The PDK used here is IHP SG13G2 with a modified .lib file: the timing, capacitance and power values were changed, while the .lef, .gds and wire RC files are unchanged. All results below are for the modified .lib, and differ from what the original PDK gives.

===== config.mk =====
export PLATFORM = ihp-sg13g2
export DESIGN_NAME = rtc_timekeeper
export DESIGN_NICKNAME = d
export VERILOG_FILES = /design/src/rtl/rtc_timekeeper.sv
export SDC_FILE = /design/constraint.sdc
export NUM_CORES = 1
export LEC_CHECK = 0
export ABC_AREA = 1
export CAP_MARGIN = 20
export CORE_MARGIN = 24
export CORE_UTILIZATION = 50
export DETAILED_ROUTE_END_ITERATION = 10
export DONT_BUFFER_PORTS = 1
export GPL_ROUTABILITY_DRIVEN = 0
export LIB_FILES = /design/modified/sg13g2_stdcell_typ_1p20V_25C.lib
export PLACE_DENSITY = 0.66
export SYNTH_ARGS = -nofsm -noshare
export SYNTH_HDL_FRONTEND = slang
export SYNTH_SLANG_ARGS = --single-unit

===== constraint.sdc =====
create_clock -name clk -period 2 [get_ports clk]
set_clock_uncertainty 0.05 [all_clocks]
set_input_delay 0.5 -clock clk [delete_from_list [all_inputs] [get_ports clk]]
set_output_delay 0.5 -clock clk [all_outputs]
set_load 0.005 [all_outputs]

===== src/rtl/rtc_timekeeper.sv =====
// rtc_timekeeper: BCD time-of-day counter with prescaler, validated time load and 12/24-hour display.
// Ports: clk/rst (sync, active-high); en gates counting; load_valid/load_ready/load_time set the time,
// load_err flags rejected loads; time_bcd is 24-hour BCD; disp_hour/pm format the hour;
// sec_tick/min_tick/day_tick pulse one cycle after each rollover.
module rtc_timekeeper #(
  parameter int unsigned TICK_DIV = 100000000
) (
  input  logic        clk,
  input  logic        rst,
  input  logic        en,
  input  logic        mode12,
  input  logic        load_valid,
  output logic        load_ready,
  input  logic [23:0] load_time,
  output logic        load_err,
  output logic [23:0] time_bcd,
  output logic [7:0]  disp_hour,
  output logic        pm,
  output logic        sec_tick,
  output logic        min_tick,
  output logic        day_tick
);
  localparam int PW = $clog2(TICK_DIV);
  logic [PW-1:0] presc;
  logic [23:0] t, nxt;
  logic wrap, xfer, ld_ok, s_end, m_end, h_end;
  logic [4:0] hb, h12;
  assign time_bcd   = t;
  assign load_ready = ~rst;
  assign xfer       = load_valid & load_ready;
  assign wrap       = en && presc == PW'(TICK_DIV - 1);
  assign s_end      = t[3:0] == 4'd9 && t[7:4] == 4'd5;
  assign m_end      = t[11:8] == 4'd9 && t[15:12] == 4'd5;
  assign h_end      = t[23:16] == 8'h23;
  assign ld_ok = load_time[3:0] <= 4'd9 && load_time[7:4] <= 4'd5 &&
                 load_time[11:8] <= 4'd9 && load_time[15:12] <= 4'd5 &&
                 load_time[19:16] <= 4'd9 &&
                 (load_time[23:20] < 4'd2 || (load_time[23:20] == 4'd2 && load_time[19:16] <= 4'd3));
  always_comb begin
    nxt[3:0]   = t[3:0] == 4'd9 ? 4'd0 : t[3:0] + 4'd1;
    nxt[7:4]   = t[3:0] != 4'd9 ? t[7:4] : t[7:4] == 4'd5 ? 4'd0 : t[7:4] + 4'd1;
    nxt[11:8]  = !s_end ? t[11:8] : t[11:8] == 4'd9 ? 4'd0 : t[11:8] + 4'd1;
    nxt[15:12] = !(s_end && t[11:8] == 4'd9) ? t[15:12] : t[15:12] == 4'd5 ? 4'd0 : t[15:12] + 4'd1;
    nxt[23:16] = !(s_end && m_end) ? t[23:16] : h_end ? 8'h00 :
                 t[19:16] == 4'd9 ? {t[23:20] + 4'd1, 4'd0} : {t[23:20], t[19:16] + 4'd1};
  end
  assign hb        = {1'b0, t[23:20]} * 5'd10 + {1'b0, t[19:16]};
  assign h12       = hb == 5'd0 ? 5'd12 : hb > 5'd12 ? hb - 5'd12 : hb;
  assign pm        = hb >= 5'd12;
  assign disp_hour = !mode12 ? t[23:16] : h12 >= 5'd10 ? {4'd1, h12[3:0] - 4'd10} : {4'd0, h12[3:0]};
  // A load transfer (accepted or rejected) pre-empts the prescaler and the time advance that cycle.
  always_ff @(posedge clk) begin
    if (rst) begin
      t        <= '0;
      presc    <= '0;
      sec_tick <= 1'b0;
      min_tick <= 1'b0;
      day_tick <= 1'b0;
      load_err <= 1'b0;
    end else begin
      sec_tick <= wrap & ~xfer;
      min_tick <= wrap & ~xfer & s_end & m_end | wrap & ~xfer & s_end;
      day_tick <= wrap & ~xfer & s_end & m_end & h_end;
      load_err <= xfer & ~ld_ok;
      if (xfer) begin
        if (ld_ok) begin
          t     <= load_time;
          presc <= '0;
        end
      end else if (en) begin
        presc <= wrap ? '0 : presc + PW'(1);
        if (wrap) t <= nxt;
      end
    end
  end
endmodule


===== ihp-sg13g2_excerpts/config.mk =====
# From ihp-sg13g2/config.mk (excerpt)
# The design's config.mk overrides what is set with ?=.
export DONT_USE_CELLS += \
sg13g2_lgcp_1 \
sg13g2_sighold \
sg13g2_slgcp_1 \
sg13g2_dfrbp_2
export IO_PLACER_V ?= Metal2
export IO_PLACER_H ?= Metal3
export CORE_MARGIN ?= 17.5
export PLACE_DENSITY ?= 0.65
export MIN_ROUTING_LAYER    ?= Metal2
export MAX_ROUTING_LAYER    ?= Metal5

===== ihp-sg13g2_excerpts/tech.lef =====
# From ihp-sg13g2/lef/sg13g2_tech.lef (excerpt)
LAYER Metal1
  TYPE ROUTING ;
  DIRECTION HORIZONTAL ;
  PITCH 0.42 ;
  WIDTH 0.16 ;
END Metal1
LAYER Metal2
  TYPE ROUTING ;
  DIRECTION VERTICAL ;
  PITCH 0.48 ;
  WIDTH 0.20 ;
END Metal2
LAYER Metal3
  TYPE ROUTING ;
  DIRECTION HORIZONTAL ;
  PITCH 0.42 ;
  WIDTH 0.20 ;
END Metal3
LAYER Metal4
  TYPE ROUTING ;
  DIRECTION VERTICAL ;
  PITCH 0.48 ;
  WIDTH 0.20 ;
END Metal4
LAYER Metal5
  TYPE ROUTING ;
  DIRECTION HORIZONTAL ;
  PITCH 0.42 ;
  WIDTH 0.20 ;
END Metal5
# From ihp-sg13g2/lef/sg13g2_stdcell.lef (excerpt)
SITE CoreSite
  CLASS CORE ;
  SIZE 0.48 BY 3.78 ;
END CoreSite

===== ihp-sg13g2_excerpts/setRC.tcl =====
# From ihp-sg13g2/setRC.tcl (excerpt)
# Resistance in kohm and capacitance in pF, per um of wire. Final timing uses extracted values instead.
set_layer_rc -layer Metal2 -resistance 2.53519E-03 -capacitance 1.69121E-04
set_layer_rc -layer Metal3 -resistance 1.54329E-03 -capacitance 1.82832E-04
set_layer_rc -layer Metal4 -resistance 6.31424E-04 -capacitance 1.66454E-04
set_layer_rc -layer Metal5 -resistance 6.84051E-04 -capacitance 8.57431E-05
set_wire_rc -signal -resistance 2.07259E-03 -capacitance 1.73072E-04
set_wire_rc -clock -resistance 2.48603E-03 -capacitance 1.44812E-04

===== ihp-sg13g2_excerpts/modified/cells.lib =====
/* modified .lib (not the original values) */
/* An excerpt, not the whole library; the values are the modified ones that the flow read. It holds,
   for a selection of cell families, the type with the most total area after synthesis of the first
   run. Some cells of the worst setup path after layout of the first run are included. Delay tables
   are given for some arcs of that path, cut to the rows and columns near its slews and loads. Where
   several tables fit an arc's edges, the slowest sets its delay; tables that set no delay on this
   path are left out. The other tables are samples, cut to their first index points. Other cells,
   attributes and tables are omitted. */
/* /design/modified/sg13g2_stdcell_typ_1p20V_25C.lib (modified) */
library (sg13g2_stdcell_typ_1p20V_25C) {
  delay_model : table_lookup;
  capacitive_load_unit (1,pf);
  leakage_power_unit : "1pW";
  time_unit : "1ns";
  voltage_unit : "1V";
  nom_voltage : 1.2;
  power_lut_template (POWER_7x7ds1) {
    variable_1 : input_transition_time;
    variable_2 : total_output_net_capacitance;
  }
  lu_table_template (TIMING_DELAY_7x7ds1) {
    variable_1 : input_net_transition;
    variable_2 : total_output_net_capacitance;
  }
  power_lut_template (passive_POWER_7x1ds1) {
    variable_1 : input_transition_time;
  }
  cell (sg13g2_a21oi_1) {
    area : 9.072;
    cell_leakage_power : 85.8578;
    pin (Y) {
      direction : "output";
      function : "!((A1*A2)+B1)";
      timing () {
        related_pin : "B1";
        timing_sense : negative_unate;
        timing_type : combinational;
        when : "(A1 * !A2)";
        cell_fall (TIMING_DELAY_7x7ds1) {
          index_1 ("0.0186, 0.0966");
          index_2 ("0.001, 0.0234");
          values ( \
            "0.0144697, 0.0483295", \
            "0.0286315, 0.07834" \
          );
        }
      }
    }
    pin (A1) {
      direction : "input";
      capacitance : 0.00259197;
    }
    pin (A2) {
      direction : "input";
      capacitance : 0.00262256;
    }
    pin (B1) {
      direction : "input";
      capacitance : 0.00247533;
    }
  }
  cell (sg13g2_and2_1) {
    area : 9.072;
    cell_leakage_power : 152.747;
    pin (X) {
      direction : "output";
      function : "(A*B)";
      timing () {
        related_pin : "A";
        timing_sense : positive_unate;
        timing_type : combinational;
        cell_rise (TIMING_DELAY_7x7ds1) {
          index_1 ("0.0186, 0.0966, 0.174");
          index_2 ("0.001, 0.0234");
          values ( \
            "0.0437563, 0.0891541", \
            "0.0650016, 0.111042", \
            "0.0789433, 0.125529" \
          );
        }
      }
    }
    pin (A) {
      direction : "input";
      capacitance : 0.00266969;
    }
    pin (B) {
      direction : "input";
      capacitance : 0.00266293;
    }
  }
  cell (sg13g2_buf_1) {
    area : 7.2576;
    cell_leakage_power : 81.6346;
    pin (X) {
      direction : "output";
      function : "A";
      timing () {
        related_pin : "A";
        timing_sense : positive_unate;
        timing_type : combinational;
        cell_fall (TIMING_DELAY_7x7ds1) {
          index_1 ("0.0186, 0.0966");
          index_2 ("0.001, 0.0234");
          values ( \
            "0.0368888, 0.0755237", \
            "0.0598369, 0.0994952" \
          );
        }
      }
    }
    pin (A) {
      direction : "input";
      capacitance : 0.00255763;
    }
  }
  cell (sg13g2_dfrbpq_1) {
    area : 48.9888;
    cell_leakage_power : 556.462;
    pin (Q) {
      direction : "output";
      function : "IQ";
    }
    pin (CLK) {
      direction : "input";
      capacitance : 0.00221574;
      internal_power () {
        rise_power (passive_POWER_7x1ds1) {
          index_1 ("0.0186, 0.0966, 0.174");
          values ( \
            "0.00961072, 0.00927463, 0.0092976" \
          );
        }
      }
    }
    pin (D) {
      direction : "input";
      capacitance : 0.0011357;
    }
    pin (RESET_B) {
      direction : "input";
      capacitance : 0.00406933;
    }
    ff (IQ,IQN) {
      clear : "RESET_B'";
      clocked_on : "CLK";
      next_state : "D";
    }
  }
  cell (sg13g2_dfrbpq_2) {
    area : 50.8032;
    pin (Q) {
      direction : "output";
      function : "IQ";
      timing () {
        related_pin : "CLK";
        timing_sense : non_unate;
        timing_type : rising_edge;
        cell_rise (TIMING_DELAY_7x7ds1) {
          index_1 ("0.0186, 0.0966");
          index_2 ("0.001, 0.0468");
          values ( \
            "0.144032, 0.205751", \
            "0.176324, 0.238035" \
          );
        }
      }
    }
    pin (CLK) {
      direction : "input";
      capacitance : 0.00222325;
    }
    pin (D) {
      direction : "input";
      capacitance : 0.00113862;
    }
    pin (RESET_B) {
      direction : "input";
      capacitance : 0.00410458;
    }
    ff (IQ,IQN) {
      clear : "RESET_B'";
      clocked_on : "CLK";
      next_state : "D";
    }
  }
  cell (sg13g2_inv_1) {
    area : 5.4432;
    cell_leakage_power : 61.1131;
    pin (Y) {
      direction : "output";
      function : "!(A)";
    }
    pin (A) {
      direction : "input";
      capacitance : 0.00255203;
    }
  }
  cell (sg13g2_inv_4) {
    area : 10.8864;
    pin (Y) {
      direction : "output";
      function : "!(A)";
      timing () {
        related_pin : "A";
        timing_sense : negative_unate;
        timing_type : combinational;
        cell_fall (TIMING_DELAY_7x7ds1) {
          index_1 ("0.0186, 0.0966");
          index_2 ("0.001, 0.0936, 0.156");
          values ( \
            "0.0159393, 0.070672, 0.104804", \
            "0.0313407, 0.115323, 0.152455" \
          );
        }
      }
    }
    pin (A) {
      direction : "input";
      capacitance : 0.00998678;
    }
  }
  cell (sg13g2_nand2_1) {
    area : 7.2576;
    cell_leakage_power : 88.5577;
    pin (Y) {
      direction : "output";
      function : "!(A*B)";
      internal_power () {
        related_pin : "B";
        rise_power (POWER_7x7ds1) {
          index_1 ("0.0186, 0.0966, 0.174");
          index_2 ("0.001, 0.0234, 0.039");
          values ( \
            "0.0022826, 0.00245524, 0.00242636", \
            "0.00210409, 0.00229595, 0.00230203", \
            "0.00224022, 0.00222379, 0.00226721" \
          );
        }
      }
    }
    pin (A) {
      direction : "input";
      capacitance : 0.00251076;
    }
    pin (B) {
      direction : "input";
      capacitance : 0.00259096;
    }
  }
  cell (sg13g2_nand2b_1) {
    area : 9.072;
    pin (Y) {
      direction : "output";
      function : "!(!A_N*B)";
      timing () {
        related_pin : "A_N";
        timing_sense : positive_unate;
        timing_type : combinational;
        cell_rise (TIMING_DELAY_7x7ds1) {
          index_1 ("0.0186, 0.0966, 0.174");
          index_2 ("0.001, 0.0234, 0.039");
          values ( \
            "0.0401092, 0.0905235, 0.124035", \
            "0.0657896, 0.116643, 0.150299", \
            "0.0819857, 0.133305, 0.166907" \
          );
        }
      }
    }
    pin (A_N) {
      direction : "input";
      capacitance : 0.0019507;
    }
    pin (B) {
      direction : "input";
      capacitance : 0.00263207;
    }
  }
  cell (sg13g2_nor2_1) {
    area : 7.2576;
    cell_leakage_power : 103.654;
    pin (Y) {
      direction : "output";
      function : "!(A+B)";
      timing () {
        related_pin : "B";
        timing_sense : negative_unate;
        timing_type : combinational;
        cell_rise (TIMING_DELAY_7x7ds1) {
          index_1 ("0.0186, 0.0966");
          index_2 ("0.001, 0.0234");
          values ( \
            "0.0333171, 0.157811", \
            "0.0548192, 0.190997" \
          );
        }
      }
      internal_power () {
        related_pin : "B";
        rise_power (POWER_7x7ds1) {
          index_1 ("0.0186, 0.0966, 0.174");
          index_2 ("0.001, 0.0234");
          values ( \
            "0.00156733, 0.00186049", \
            "0.0015088, 0.00168276", \
            "0.00161692, 0.00166724" \
          );
        }
      }
    }
    pin (A) {
      direction : "input";
      capacitance : 0.00258458;
    }
    pin (B) {
      direction : "input";
      capacitance : 0.0024812;
    }
  }
  cell (sg13g2_o21ai_1) {
    area : 9.072;
    cell_leakage_power : 86.1152;
    pin (Y) {
      direction : "output";
      function : "!((A1+A2)*B1)";
      timing () {
        related_pin : "A1";
        timing_sense : negative_unate;
        timing_type : combinational;
        cell_rise (TIMING_DELAY_7x7ds1) {
          index_1 ("0.0186, 0.0966");
          index_2 ("0.001, 0.0234, 0.039");
          values ( \
            "0.0828835, 0.277297, 0.41042", \
            "0.118232, 0.31748, 0.450953" \
          );
        }
      }
    }
    pin (A1) {
      direction : "input";
      capacitance : 0.00256238;
    }
    pin (A2) {
      direction : "input";
      capacitance : 0.00253886;
    }
    pin (B1) {
      direction : "input";
      capacitance : 0.00243932;
    }
  }
  cell (sg13g2_tiehi) {
    area : 7.2576;
    cell_leakage_power : 43.5496;
    pin (L_HI) {
      direction : "output";
      function : "1";
    }
  }
  cell (sg13g2_xnor2_1) {
    area : 14.5152;
    cell_leakage_power : 181.133;
    pin (Y) {
      direction : "output";
      function : "!(A^B)";
    }
    pin (A) {
      direction : "input";
      capacitance : 0.00416012;
    }
    pin (B) {
      direction : "input";
      capacitance : 0.00376535;
    }
  }
  cell (sg13g2_xor2_1) {
    area : 14.5152;
    pin (X) {
      direction : "output";
      function : "(A^B)";
      timing () {
        related_pin : "B";
        timing_sense : positive_unate;
        timing_type : combinational;
        when : "!A";
        cell_fall (TIMING_DELAY_7x7ds1) {
          index_1 ("0.0186, 0.0966");
          index_2 ("0.001, 0.0234");
          values ( \
            "0.0566751, 0.0993132", \
            "0.0785246, 0.122174" \
          );
        }
      }
    }
    pin (A) {
      direction : "input";
      capacitance : 0.0042515;
    }
    pin (B) {
      direction : "input";
      capacitance : 0.00380035;
    }
  }
}

# results with the modified .lib
Word level (Yosys, flattened, before mapping)
Index checks and enable logic that the tools add are counted.
{"block": "classes", "muxes": 22, "n_bitwise": 10, "eq_ne": 11, "order_cmp": 10, "n_reduce_logical": 26, "mul": 1, "addsub": 10}
{"cell": "$mux W27", "n": 4}
{"cell": "$mux W24", "n": 4}
{"cell": "$mux W8", "n": 4}
{"cell": "$mux W4", "n": 7}
{"cell": "$add A27 B1 Y27 const B", "n": 1}
{"cell": "$eq A27 B27 Y1 const B", "n": 1}
{"cell": "$add A4 B1 Y4 const B", "n": 6}
{"cell": "$reduce_and A4 Y1", "n": 4}
{"cell": "$mux W5", "n": 3}
{"cell": "$eq A4 B4 Y1 const B", "n": 3}
{"cell": "$le A4 B4 Y1 const B", "n": 3}
{"cell": "$logic_and A1 B1 Y1", "n": 11}
{"cell": "$ge A5 B4 Y1 const B", "n": 2}
{"cell": "$reduce_bool A2 Y1", "n": 5}
{"cell": "$eq A4 B3 Y1 const B", "n": 2}
{"cell": "$eq A8 B6 Y1 const B", "n": 1}
{"cell": "$le A4 B3 Y1 const B", "n": 2}
{"cell": "$and A1 B1 Y1", "n": 6}
{"cell": "$add A5 B4 Y5", "n": 1}
{"cell": "$gt A5 B4 Y1 const B", "n": 1}
{"cell": "$logic_not A5 Y1", "n": 1}
{"cell": "$reduce_and A5 Y1", "n": 1}
{"cell": "$sub A5 B4 Y5 const B", "n": 1}
{"cell": "$eq A4 B2 Y1 const B", "n": 1}
{"cell": "13 further kinds", "n": 15}
{"block": "word_totals", "word_cells": 101, "ff_bits": 55}

Depth between registers and ports, before layout
Gate-level depths: netlist of the first run.
{"block": "depth", "ltp_word": 8, "mapped_depth": 17, "ltp_nobuf": 16}

Worst setup path after synthesis of the first run
OpenSTA, ideal clock, no wires.
{"block": "synth_path", "path_type": "register to output", "from": "reg t[20], in the netlist time_bcd[20]", "to": "out disp_hour[2]", "stages_incl_launch_ff": 18, "n_path_buf": 1, "path_slack_ps": 434, "arrival_time_ps": 1016, "cell_sequence": "dfrbpq_1 -> buf_2 -> inv_1 -> nor2_1 -> inv_1 -> nor2_1 -> a21oi_1 -> nor2_1 -> a21oi_1 -> xor2_1 -> nor2_1 -> nor2_1 -> nand3_1 -> a21oi_1 -> inv_1 -> nand2_1 -> nand2_1 -> a21oi_1"}
{"block": "synth_between", "elab_chain_cells": 8, "word_cells_on_any_way": 11}
{"item": "from (decl)", "line_no": "25", "text": "logic [23:0] t, nxt;"}
{"item": "from (signal assigned)", "line_no": "67", "text": "t <= load_time;"}
{"item": "from (signal assigned)", "line_no": "72", "text": "if (wrap) t <= nxt;"}
{"item": "$mul A4 B3 Y4 (*)", "line_no": "47", "text": "assign hb = {1'b0, t[23:20]} * 5'd10 + {1'b0, t[19:16]};"}
{"item": "$add A5 B4 Y5 (*)", "line_no": "47"}
{"item": "$sub A5 B4 Y5 or $gt A5 B4 Y1 (tied branches)", "line_no": "48", "text": "assign h12 = hb == 5'd0 ? 5'd12 : hb > 5'd12 ? hb - 5'd12 : hb;"}
{"item": "$mux W5", "line_no": "48"}
{"item": "$mux W5 (*)", "line_no": "48"}
{"item": "$sub A4 B4 Y4 or $ge A5 B4 Y1 (tied branches)", "line_no": "50", "text": "assign disp_hour = !mode12 ? t[23:16] : h12 >= 5'd10 ? {4'd1, h12[3:0] - 4'd10} : {4'd0, h12[3:0]};"}
{"item": "$mux W5 (*)", "line_no": "50"}
{"item": "$mux W8 (*)", "line_no": "50"}
{"item": "to (decl)", "line_no": "17", "text": "output logic [7:0] disp_hour,"}
Every way passes the cells marked *; elsewhere a longest branch is shown, timed or not.

Worst setup path in the final report of the first run
Same ends and word-level chain as after synthesis.

Use of the excerpt's cells after synthesis of the first run
{"lib_cell": "dfrbpq_1", "n": 55, "area_um2": 2694.4}
{"lib_cell": "nand2_1", "n": 72, "area_um2": 522.5}
{"lib_cell": "nor2_1", "n": 69, "area_um2": 500.8}
{"lib_cell": "a21oi_1", "n": 53, "area_um2": 480.8}
{"lib_cell": "inv_1", "n": 78, "area_um2": 424.6}
{"lib_cell": "o21ai_1", "n": 31, "area_um2": 281.2}
{"lib_cell": "xnor2_1", "n": 10, "area_um2": 145.2}
{"lib_cell": "nand2b_1", "n": 12, "area_um2": 108.9}
{"lib_cell": "xor2_1", "n": 6, "area_um2": 87.1}
{"lib_cell": "buf_1", "n": 11, "area_um2": 79.8}
{"lib_cell": "and2_1", "n": 8, "area_um2": 72.6}
{"lib_cell": "tiehi", "n": 1, "area_um2": 7.3}
{"lib_cell": "types not in the excerpt (17)", "n": 112, "area_um2": 1186.1}
{"lib_cell": "total", "n": 518, "area_um2": 6591.1}

Worst setup path after layout of the first run, arc by arc
With extracted wires. A load is pins plus wire; the timer also models wire resistance, so a delay can differ from the table's value at that load.
{"block": "layout_launch", "path_type": "register to output", "launch_clk_at_ns": 0.1591}
{"lib_cell": "dfrbpq_2", "pins": "CLK to Q", "edge_in_out": "rise to rise", "wire_delay_in_ns": 0.0000, "input_slew_ns": 0.0334, "fanout": 8, "load_pF": 0.0454, "cell_delay_ns": 0.2096}
{"lib_cell": "inv_4", "pins": "A to Y", "edge_in_out": "rise to fall", "wire_delay_in_ns": 0.0006, "input_slew_ns": 0.0874, "fanout": 5, "load_pF": 0.0190, "cell_delay_ns": 0.0452}
{"lib_cell": "nor2_2", "pins": "A to Y", "edge_in_out": "fall to rise", "wire_delay_in_ns": 0.0001, "input_slew_ns": 0.0304, "fanout": 2, "load_pF": 0.0080, "cell_delay_ns": 0.0603}
{"lib_cell": "inv_1", "pins": "A to Y", "edge_in_out": "rise to fall", "wire_delay_in_ns": 0.0001, "input_slew_ns": 0.0524, "fanout": 1, "load_pF": 0.0030, "cell_delay_ns": 0.0334}
{"lib_cell": "nor2_1", "pins": "B to Y", "edge_in_out": "fall to rise", "wire_delay_in_ns": 0.0000, "input_slew_ns": 0.0215, "fanout": 1, "load_pF": 0.0047, "cell_delay_ns": 0.0548}
{"lib_cell": "a21oi_1", "pins": "B1 to Y", "edge_in_out": "rise to fall", "wire_delay_in_ns": 0.0000, "input_slew_ns": 0.0546, "fanout": 2, "load_pF": 0.0083, "cell_delay_ns": 0.0344}
{"lib_cell": "nor2_1", "pins": "B to Y", "edge_in_out": "fall to rise", "wire_delay_in_ns": 0.0001, "input_slew_ns": 0.0475, "fanout": 1, "load_pF": 0.0033, "cell_delay_ns": 0.0543}
{"lib_cell": "a21oi_1", "pins": "B1 to Y", "edge_in_out": "rise to fall", "wire_delay_in_ns": 0.0000, "input_slew_ns": 0.0469, "fanout": 1, "load_pF": 0.0043, "cell_delay_ns": 0.0255}
{"lib_cell": "xor2_1", "pins": "B to X", "edge_in_out": "fall to fall", "wire_delay_in_ns": 0.0000, "input_slew_ns": 0.0389, "fanout": 4, "load_pF": 0.0155, "cell_delay_ns": 0.0899}
{"lib_cell": "buf_1", "pins": "A to X", "edge_in_out": "fall to fall", "wire_delay_in_ns": 0.0001, "input_slew_ns": 0.0748, "fanout": 2, "load_pF": 0.0064, "cell_delay_ns": 0.0629}
{"lib_cell": "nand3_1", "pins": "A to Y", "edge_in_out": "fall to rise", "wire_delay_in_ns": 0.0000, "input_slew_ns": 0.0215, "fanout": 2, "load_pF": 0.0073, "cell_delay_ns": 0.0343}
{"lib_cell": "nand2b_1", "pins": "A_N to Y", "edge_in_out": "rise to rise", "wire_delay_in_ns": 0.0000, "input_slew_ns": 0.0417, "fanout": 2, "load_pF": 0.0076, "cell_delay_ns": 0.0626}
{"lib_cell": "nand3_1", "pins": "B to Y", "edge_in_out": "rise to fall", "wire_delay_in_ns": 0.0001, "input_slew_ns": 0.0376, "fanout": 3, "load_pF": 0.0140, "cell_delay_ns": 0.1075}
{"lib_cell": "inv_1", "pins": "A to Y", "edge_in_out": "fall to rise", "wire_delay_in_ns": 0.0002, "input_slew_ns": 0.1061, "fanout": 2, "load_pF": 0.0076, "cell_delay_ns": 0.0662}
{"lib_cell": "a21o_1", "pins": "A1 to X", "edge_in_out": "rise to rise", "wire_delay_in_ns": 0.0001, "input_slew_ns": 0.0520, "fanout": 1, "load_pF": 0.0038, "cell_delay_ns": 0.0682}
{"lib_cell": "inv_1", "pins": "A to Y", "edge_in_out": "rise to fall", "wire_delay_in_ns": 0.0000, "input_slew_ns": 0.0210, "fanout": 1, "load_pF": 0.0033, "cell_delay_ns": 0.0253}
{"lib_cell": "a21oi_1", "pins": "A2 to Y", "edge_in_out": "fall to rise", "wire_delay_in_ns": 0.0000, "input_slew_ns": 0.0164, "fanout": 1, "load_pF": 0.0090, "cell_delay_ns": 0.0655}
{"block": "layout_path_end", "arrival_time_ns": 1.2609, "required_time_ns": 1.4500, "path_slack_ns": 0.1891}

# results with the modified .lib
==> out/qor.csv, run 1 <==
stage,metric,value,unit
outcome,status,finished clean,
sta,setup_viol,0,
yosys,synth_xor_area_share,3.52,%
global_routing,grt_usage,7.10,%
placement,dp_hpwl,11.1,mm
power_and_ir_drop,swShare,16.1,%
global_routing,grt_pass1_wl,21.4,mm
yosys,ys_seq_area_share,40.9,%
drt,wirelength,13.7,mm
finish,layout-drive-gt1-share,4.60,%
floorplan,die-area,0.0265,sq mm
clocking,cts_tree,done,
finish,fin_cells,587,
power_and_ir_drop,pwr-share-seq,73.8,%
clocking,htreeDepth,3,
sta,worst_pin_slew,0.312,ns
drt,wl_per_cell,23.3,microns
floorplan,core_area,0.0126,sq mm
power_and_ir_drop,p_sw,285,uW
yosys,yosysUniqueCellTypes,29,
worst_setup_path,r2r_end,time_bcd[7],
yosys,syn_area_per_cell,12.7,sq um
worst_setup_path,worst_setup_path_start_kind,register,
worst_setup_path,crit_slowest_cell,dfrbpq_2,
sta,min_period_over_period,90.5,%
sta,hold_violations,0,
global_routing,antenna_found_initial,0,
power_and_ir_drop,p_per_area,247,mW/mm^2
finish,fillers,755,
finish,syn2layout_area_growth,8.70,%
worst_setup_path,rr_startpoint,presc[23],
global_routing,grt_pass1_vias,3410,
drt,drc,0,
floorplan,initial_utilization,52.4,%
yosys,synth_compound_area_share,16.3,%
placement,port_buffers,0,
floorplan,rows,29,
clocking,clock-root-buffer,buf_4,
worst_setup_path,ff2ff_setup_slack,0.41,ns
run,maxCapViolations,0,
clocking,cts_sinks,55,
drt,dr.pass1.iters,4,
sta,relSlewSlack,87.6,%
yosys,ys.flop_type,dfrbpq_1,
global_routing,grt_overflow_total,0,
power_and_ir_drop,combPwrFrac,4.6,%
floorplan,pin_count,67,
drt,drt_iter0_drc,234,
yosys,synth_comb_area_leader,simple AND/OR/NAND/NOR gates,
clocking,numCtsBuffers,9,
yosys,synthCells,518,
worst_setup_path,cp-startpoint,time_bcd[20],
power_and_ir_drop,p_int,1480,uW
worst_setup_path,path_class,register to primary output,
power_and_ir_drop,peakVddDrop,2.55,mV
drt,vias,3476,
yosys,yosysWarnings,1,
hold_path,hp-class,register to register,
yosys,yosys-top-cells-count,"inv_1, nand2_1, nor2_1, dfrbpq_1, a21oi_1",
power_and_ir_drop,p_clk_share,21.6,%
yosys,synthesis.area,0.00659,sq mm
yosys,synth_top_area_cell,dfrbpq_1,
floorplan,die_x,163,microns
worst_setup_path,end_kind,primary output,
yosys,synth_area_leaders,"dfrbpq_1, nand2_1, nor2_1",
worst_setup_path,cp.arrival,1.26,ns
worst_setup_path,worstPathCellList,inv_4 > nor2_2 > inv_1 > nor2_1 > a21oi_1 > nor2_1 > a21oi_1 > xor2_1 > buf_1 > nand3_1 > nand2b_1 > nand3_1 > inv_1 > a21o_1 > inv_1 > a21oi_1,
clocking,cts.path.max_buffers,2,
finish,num_antenna_cells,0,
clocking,clkTransAtPathRegs,0.03,ns
hold_path,min_path_cells,2,
sta,slew_viol_final,0,
worst_setup_path,rr_worst_depth,11,
worst_setup_path,cpPeakStageDelay,0.21,ns
yosys,yosysMostFrequentCell,inv_1,
yosys,synth_top_area_share,40.9,%
finish,nNetsFinal,617,
drt,ant_nets,0,
floorplan,dieHeight,163,microns
clocking,clock_latency,0.16,ns
finish,fin_util,57.0,%
sta,period_minus_slack,1.81,ns
worst_setup_path,required,1.45,ns
global_routing,grt_max_degree,23,
yosys,ys_ff_latch,55,
placement,dp.cells,575,
sta,timing.fmax,0.552,GHz
yosys,synth-simple-area-share,30.9,%
drt,vias_per_cell,5.92,
yosys,muxShareOfSynthArea,0,%
worst_setup_path,cp-endpoint,disp_hour[2],
worst_setup_path,path_max_fanout,8,
floorplan,nWellTaps,0,
sta,drv_fanout,0,
power_and_ir_drop,p_leak,0.281,uW
metal layers:
metal	GRT usage (%)	vias to the layer above	wire (microns)	share of wire, %
Metal4	0.223	0	387	2.8
Metal5	0	-	0	0
Metal3	11.8	71	6340	46
Metal1	-	1838	-	-
Metal2	17.0	1567	6960	51
flip-flops by register name (all words and copies together) (netlist names):
| signal | cells |
|---|---|
| presc | 27 |
| min_tick | 1 |
| load_err | 1 |
| time_bcd | 24 |
| day_tick | 1 |
| sec_tick | 1 |
kinds of logic (layout without fill, tap and decap cells):
family	after synthesis	after routing
XOR/XNOR	16	16
AO/OA/AOI/OAI	110	110
buffers and inverters	93	108
flip-flops	55	55
other	1	55
AND/OR/NAND/NOR	243	243
area by class of cell:
class / instances / area (sq um) / area share (%)
inverter: 80 / 445 / 6.20
multi-input combinational: 369 / 3350 / 46.8
timing repair buffer: 18 / 131 / 1.82
clock buffer: 10 / 138 / 1.92
tie: 55 / 399 / 5.57
sequential: 55 / 2700 / 37.7
worst min-delay path by stage:
| stage | from | end | slack (ns) |
|---|---|---|---|
| floorplan | presc[3] | presc[3] | 0.16 |
| global placement | presc[3] | presc[3] | 0.18 |
| detailed placement | presc[3] | presc[3] | 0.18 |
| CTS | presc[3] | presc[3] | 0.19 |
| global route | presc[7] | presc[7] | 0.20 |
| finish | presc[3] | presc[3] | 0.18 |
critical path, delay by kind of cell, from the launching register on:
family	cells	cell delay [ns]
AND/OR/NAND/NOR	6	0.36
buffers and inverters	5	0.24
AO/OA/AOI/OAI	4	0.20
XOR/XNOR	1	0.09
flip-flops	1	0.21
layout by cell type (no fill, tap or decap), types with 4 or more instances in the layout:
| master | n |
|---|---|
| o21ai_1 | 31 |
| nand4_1 | 12 |
| xnor2_1 | 10 |
| buf_1 | 19 |
| inv_1 | 77 |
| a21oi_1 | 52 |
| and2_1 | 8 |
| a22oi_1 | 15 |
| a21o_1 | 7 |
| dfrbpq_2 | 4 |
| nand2_1 | 72 |
| nor4_1 | 11 |
| xor2_1 | 6 |
| tiehi | 55 |
| nor3_1 | 19 |
| nand2b_1 | 12 |
| dfrbpq_1 | 51 |
| nand3_1 | 24 |
| nor2b_1 | 4 |
| buf_4 | 9 |
| nor2b_2 | 5 |
| nor2_1 | 67 |
| a221oi_1 | 4 |
metrics by stage:
stage / instance area (sq um) / setup WS (ns) / hold slack, ns / total power [uW] / setup TNS (ns)
5_1_grt: 7170 / -0.00852 / 0.204 / 1840 / -0.00852
3_3_place_gp: 6990 / 0.288 / 0.178 / 1400 / 0
3_5_place_dp: 6990 / 0.197 / 0.178 / 1400 / 0
6_report: 7170 / 0.189 / 0.184 / 1770 / 0
4_1_cts: 7130 / 0.0108 / 0.187 / 1780 / 0
2_1_floorplan: 6980 / 0.434 / 0.161 / 1380 / 0
power groups by stage:
stage | registers, uW | clock network, uW | logic, uW
after detailed placement | 1320 | 0 | 79.5
final | 1310 | 383 | 81.0
after global routing | 1300 | 442 | 94.7
after global placement | 1320 | 0 | 79.3
after floorplan | 1320 | 0 | 62.1
after CTS | 1300 | 398 | 80.0
what timing repair did:
item | 4_1_cts | 5_1_grt
setup endpoints to repair | 0 | 4
setup buffers | 0 | 2
resized for setup | 0 | 9
hold buffers | 0 | 0
No activity file was read; power rests on OpenSTA's default activity.
==> run 2, diff against run 1 <==
--- a/config.mk
+++ b/config.mk
@@ -7,7 +7,6 @@
 export LEC_CHECK = 0
 export ABC_AREA = 1
 export CAP_MARGIN = 20
-export CORE_MARGIN = 24
 export CORE_UTILIZATION = 50
 export DETAILED_ROUTE_END_ITERATION = 10
 export DONT_BUFFER_PORTS = 1
# results with the modified .lib
==> out/qor.csv, run 2 (same netlist as run 1, synthesis figures left out) <==
stage,metric,value,unit,change
placement,dp_hpwl,10.5,mm,was 11.1 mm
sta,drv_fanout,0,,unchanged
placement,port_buffers,0,,unchanged
drt,dr.pass1.iters,4,,unchanged
hold_path,hp-class,register to register,,unchanged
floorplan,die_x,150,microns,was 163 microns
worst_setup_path,end_kind,primary output,,unchanged
finish,syn2layout_area_growth,8.18,%,was 8.70%
worst_setup_path,path_max_fanout,8,,unchanged
sta,hold_violations,0,,unchanged
drt,wl_per_cell,22.2,microns,was 23.3 microns
power_and_ir_drop,p_per_area,247,mW/mm^2,about the same
placement,dp.cells,573,,was 575
global_routing,grt_usage,8.03,%,was 7.10%
clocking,clkTransAtPathRegs,0.04,ns,was 0.03 ns
finish,largest_reg_flops,27,,unchanged
drt,vias_per_cell,5.94,,was 5.92
clocking,htreeDepth,3,,unchanged
sta,period_minus_slack,1.81,ns,about the same
finish,layout-drive-gt1-share,3.76,%,was 4.60%
outcome,status,finished clean,,unchanged
clocking,clock-root-buffer,buf_4,,unchanged
global_routing,grt_pass1_vias,3402,,was 3410
global_routing,grt_overflow_total,0,,unchanged
sta,slew_viol_final,0,,unchanged
drt,drc,0,,unchanged
finish,nNetsFinal,615,,was 617
power_and_ir_drop,p_sw,277,uW,was 285 uW
drt,drt_iter0_drc,309,,was 234
floorplan,dieHeight,150,microns,was 163 microns
power_and_ir_drop,p_leak,0.301,uW,was 0.281 uW
sta,relSlewSlack,89.8,%,was 87.6%
finish,num_antenna_cells,0,,unchanged
sta,setup_tns,0,ns,unchanged
global_routing,antenna_found_initial,0,,unchanged
finish,fillers,787,,was 755
power_and_ir_drop,combPwrFrac,4.6,%,about the same
finish,layout_commonest_cell,inv_1,,unchanged
sta,rsz0062_at_grt,false,,
finish,fin_cells,585,,was 587
clocking,cts_tree,done,,unchanged
power_and_ir_drop,swShare,15.7,%,was 16.1%
power_and_ir_drop,p_total,1760,uW,was 1770 uW
clocking,clock_latency,0.16,ns,about the same
floorplan,die-area,0.0224,sq mm,was 0.0265 sq mm
clocking,cts.path.max_buffers,2,,unchanged
clocking,cts_sinks,55,,unchanged
floorplan,nWellTaps,0,,unchanged
clocking,holdBufCountCts,0,,unchanged
floorplan,pin_count,67,,unchanged
sta,min_period_over_period,90.6,%,was 90.5%
power_and_ir_drop,p_clk_share,21.2,%,was 21.6%
drt,ant_nets,0,,unchanged
clocking,numCtsBuffers,9,,unchanged
power_and_ir_drop,p_int,1480,uW,about the same
sta,timing.fmax,0.552,GHz,about the same
sta,worst_pin_slew,0.255,ns,was 0.312 ns
drt,vias,3477,,was 3476
global_routing,grt_max_degree,23,,unchanged
sta,fin_ws,0.188,ns,was 0.189 ns
floorplan,rows,30,,was 29
drt,wirelength,13.0,mm,was 13.7 mm
run,maxCapViolations,0,,unchanged
finish,layout_common_cells,"inv_1, nand2_1, nor2_1",,unchanged
worst_setup_path,cp.arrival,1.26,ns,about the same
global_routing,grt_pass1_wl,20.8,mm,was 21.4 mm
sta,setup_viol,0,,unchanged
power_and_ir_drop,peakVddDrop,3.20,mV,was 2.55 mV
finish,regMostFlops,presc,,unchanged
power_and_ir_drop,pwr-share-seq,74.2,%,was 73.8%
placement,pre_cts_slack,0.248,ns,was 0.197 ns
worst_setup_path,worst_setup_path_start_kind,register,,unchanged
worst_setup_path,path_class,register to primary output,,unchanged
floorplan,core_area,0.0130,sq mm,was 0.0126 sq mm
worst_setup_path,required,1.45,ns,about the same
floorplan,initial_utilization,50.9,%,was 52.4%
## run 2: power by group through the flow
| stage | clock network [uW] | registers [uW] | logic [uW] |
|---|---|---|---|
| 6_report | 374 | 1310 | 81.4 |
| 5_1_grt | 427 | 1300 | 93.7 |
| 4_1_cts | 390 | 1310 | 79.4 |
| 3_5_place_dp | 0 | 1320 | 79.1 |
| 3_3_place_gp | 0 | 1320 | 77.8 |
| 2_1_floorplan | 0 | 1320 | 62.1 |
## run 2: final cells by class
type / instances / area (sq um) / area share [%]
Multi-Input combinational cell: 369 / 3340 / 46.8
Clock buffer: 10 / 138 / 1.93
Tie cell: 55 / 399 / 5.60
Timing Repair Buffer: 16 / 116 / 1.63
Sequential cell: 55 / 2700 / 37.8
Inverter: 80 / 441 / 6.18
## run 2: worst paths after layout
kind / slack (ns) / cells past startpoint / to / startpoint
setup / recovery: 0.19 / 16 / disp_hour[2] / time_bcd[20]
hold / removal: 0.18 / 2 / presc[3] / presc[3]
setup reg to reg: 0.49 / 11 / presc[24] / presc[2]
hold reg to reg: 0.18 / 2 / presc[3] / presc[3]
## run 2: repair_timing
action	4_1_cts	5_1_grt
setup buffers	0	2
gates resized for setup	0	3
endpoints found under the setup margin	0	4
endpoints found under the hold margin	0	0
## run 2: layer usage
metal	global-route usage, %	vias up	routed length (microns)
Metal2	20.5	1552	6870
Metal4	0	0	352
Metal5	0	-	0
Metal3	12.5	92	5760
Metal1	-	1833	-
## run 2: per-stage QoR
stage | hold slack [ns] | util [%] | instance area (sq um)
CTS | 0.188 | 54.9 | 7110
global route | 0.206 | 55.0 | 7130
floorplan | 0.161 | - | 6980
finish | 0.184 | 55.0 | 7130
detailed placement | 0.179 | 53.8 | 6970
global placement | 0.174 | 53.8 | 6970
## run 2: worst max-delay path, stage by stage, from the launching register on
cell and delay (ns):
dfrbpq_2 0.20, inv_2 0.06, nor2_1 0.09, inv_1 0.04, nor2_1 0.05, a21oi_1 0.03
nor2_1 0.05, a21oi_1 0.03, xor2_1 0.10, nor2_1 0.05, nor2_1 0.07, nand3_1 0.09
a21oi_1 0.09, inv_1 0.04, nand2_1 0.02, nand2_1 0.03, a21oi_1 0.06
==> run 3, diff against run 2 <==
==> constraint.sdc (replaced) <==
create_clock -name clk -period 2 [get_ports clk]
set_clock_uncertainty 0.05 [all_clocks]
set_input_delay 0.5 -clock clk [delete_from_list [all_inputs] [get_ports clk]]
set_output_delay 0.5 -clock clk [all_outputs]
set_load 0.01 [all_outputs]
# results with the modified .lib
==> out/qor.csv, run 3 (same netlist as run 1, synthesis figures left out) <==
stage,metric,value,unit,change
drt,vias_per_cell,6.02,,was 5.94
clocking,cts_sinks,55,,unchanged
floorplan,initial_utilization,50.9,%,unchanged
finish,layout_commonest_cell,inv_1,,unchanged
drt,ant_nets,0,,unchanged
sta,period_minus_slack,1.82,ns,was 1.81 ns
sta,min_period_over_period,90.9,%,was 90.6%
worst_setup_path,path_class,register to primary output,,unchanged
worst_setup_path,r2r_end,time_bcd[6],,was presc[24]
worst_setup_path,worstPathCellList,inv_1 > nor2_2 > inv_1 > nor2_1 > a21oi_1 > nor2_1 > a21oi_1 > xor2_1 > nor2_1 > nor2_1 > nand3_1 > a21oi_1 > inv_1 > nand2_1 > nand2_1 > a21oi_1,,was inv_2 > nor2_1 > inv_1 > nor2_1 > a21oi_1 > nor2_1 > a21oi_1 > xor2_1 > nor2_1 > nor2_1 > nand3_1 > a21oi_1 > inv_1 > nand2_1 > nand2_1 > a21oi_1
floorplan,pin_count,67,,unchanged
finish,final_cell_area,0.00714,sq mm,was 0.00713 sq mm
finish,layout-drive-gt1-share,4.62,%,was 3.76%
worst_setup_path,path_max_fanout,5,,was 8
floorplan,nWellTaps,0,,unchanged
sta,relSlewSlack,88.6,%,was 89.8%
worst_setup_path,cp.arrival,1.27,ns,was 1.26 ns
drt,dr.pass1.iters,5,,was 4
clocking,htreeDepth,3,,unchanged
finish,fillers,778,,was 787
sta,setup_viol,0,,unchanged
hold_path,hp-class,register to register,,unchanged
clocking,clkTransAtPathRegs,0.03,ns,was 0.04 ns
worst_setup_path,ff2ff_setup_slack,0.48,ns,was 0.49 ns
hold_path,hold_start,presc[3],,unchanged
worst_setup_path,worst_setup_path_start_kind,register,,unchanged
global_routing,grt_pass1_wl,20.9,mm,was 20.8 mm
global_routing,grt_pass1_vias,3451,,was 3402
hold_path,min_path_cells,2,,unchanged
worst_setup_path,path_buf_inv,3,,unchanged
drt,drt_iter0_drc,293,,was 309
drt,wirelength,12.9,mm,was 13.0 mm
drt,drc,0,,unchanged
drt,vias,3524,,was 3477
finish,multi_input_area,0.00334,sq mm,about the same
placement,dp_hpwl,10.4,mm,was 10.5 mm
sta,timing.fmax,0.550,GHz,was 0.552 GHz
clocking,clock-root-buffer,buf_4,,unchanged
finish,layout_common_cells,"inv_1, nand2_1, nor2_1",,unchanged
sta,whs,0.186,ns,was 0.184 ns
placement,place_area,0.00698,sq mm,was 0.00697 sq mm
worst_setup_path,required,1.45,ns,about the same
global_routing,grt_usage,8.10,%,was 8.03%
floorplan,dieHeight,150,microns,unchanged
sta,setup_tns,0,ns,unchanged
clocking,holdBufCountCts,0,,unchanged
clocking,cts.path.max_buffers,2,,unchanged
global_routing,antenna_found_initial,0,,unchanged
floorplan,die-area,0.0224,sq mm,unchanged
global_routing,grt_max_degree,23,,unchanged
power_and_ir_drop,p_leak,0.301,uW,about the same
power_and_ir_drop,p_per_area,247,mW/mm^2,about the same
worst_setup_path,cpPeakStageDelay,0.18,ns,was 0.20 ns
sta,worst_pin_slew,0.287,ns,was 0.255 ns
sta,rsz0062_at_grt,false,,unchanged
worst_setup_path,end_kind,primary output,,unchanged
finish,syn2layout_area_growth,8.34,%,was 8.18%
worst_setup_path,cp.depth,16,,unchanged
worst_setup_path,cp_top_family,simple AND/OR/NAND/NOR gates,,unchanged
global_routing,grt_overflow_total,0,,unchanged
placement,port_buffers,0,,unchanged
outcome,status,finished clean,,unchanged
power_and_ir_drop,peakVddDrop,3.70,mV,was 3.20 mV
finish,num_antenna_cells,0,,unchanged
drt,wl_per_cell,22.1,microns,was 22.2 microns
clocking,numCtsBuffers,9,,unchanged
sta,hold_violations,0,,unchanged
worst_setup_path,crit_slowest_cell,dfrbpq_2,,unchanged
run,maxCapViolations,0,,unchanged
clocking,cts_tree,done,,unchanged
finish,regMostFlops,presc,,unchanged
finish,largest_reg_flops,27,,unchanged
worst_setup_path,rr_startpoint,presc[23],,was presc[2]
finish,nNetsFinal,615,,unchanged
floorplan,core_area,0.0130,sq mm,unchanged
worst_setup_path,rr_worst_depth,11,,unchanged
floorplan,rows,30,,unchanged
hold_path,min_delay_worst_endpoint,presc[3],,unchanged
sta,slew_viol_final,0,,unchanged
clocking,clock_latency,0.16,ns,about the same
sta,drv_fanout,0,,unchanged
finish,register_area,0.00270,sq mm,about the same
floorplan,die_x,150,microns,unchanged
run 3: cell types whose count changed in the layout (fill, tap and decap cells not counted):
cell / delta
buf_2: +1
dfrbpq_2: +3
buf_1: -1
dfrbpq_1: -3
nor2_1: -1
nor2_2: +1
run 3: per-layer routing:
metal   vias up  GRT usage [%]  wire [microns]
Metal1     1844              -               -
Metal3      106           12.4            5780
Metal5        -              0               0
Metal2     1574           20.6            6670
Metal4        0          0.310             477
run 3: worst reg2reg max path, delay by kind of cell, from the launching register on:
family                 cells  stage delay, ns
AND/OR/NAND/NOR            6            0.80
flip-flops                 1            0.19
buffers and inverters      3            0.21
AO/OA/AOI/OAI              2            0.18
run 3: worst max-delay path by stage:
stage	startpoint	end	slack, ns
after CTS	time_bcd[17]	disp_hour[2]	0.08
after global placement	load_time[10]	time_bcd[14]	0.24
final	time_bcd[17]	disp_hour[2]	0.18
after detailed placement	load_time[10]	time_bcd[13]	0.24
after global routing	time_bcd[17]	disp_hour[2]	0.007
after floorplan	time_bcd[20]	disp_hour[2]	0.40
run 3: what timing repair did:
| item | CTS | global route |
|---|---|---|
| endpoints found under the setup margin | 0 | 4 |
| setup buffers | 0 | 1 |
| resized for setup | 0 | 7 |
run 3: final cells by class:
type / instances / share of cell area, %
multi-input combinational: 369 / 46.8
sequential: 55 / 37.9
inverter: 80 / 6.17
tie: 55 / 5.59
clock buffer: 10 / 1.93
timing repair buffer: 16 / 1.65
run 3: where the power goes:
| group | total [uW] | internal (uW) | switching, uW |
|---|---|---|---|
| combinational | 81.0 | 22.4 | 58.6 |
| sequential | 1310 | 1300 | 4.67 |
| clock | 379 | 160 | 218 |
run 3: through the flow:
| stage | setup slack, ns | util [%] | std cells | total power [uW] |
|---|---|---|---|---|
| after floorplan | 0.396 | - | 572 | 1380 |
| after global placement | 0.241 | 53.9 | 574 | 1400 |
| after detailed placement | 0.238 | 53.9 | 574 | 1400 |
| after CTS | 0.0807 | 55.0 | 584 | 1780 |
| after global routing | 0.00708 | 55.1 | 585 | 1820 |
| final | 0.182 | 55.1 | 585 | 1770 |
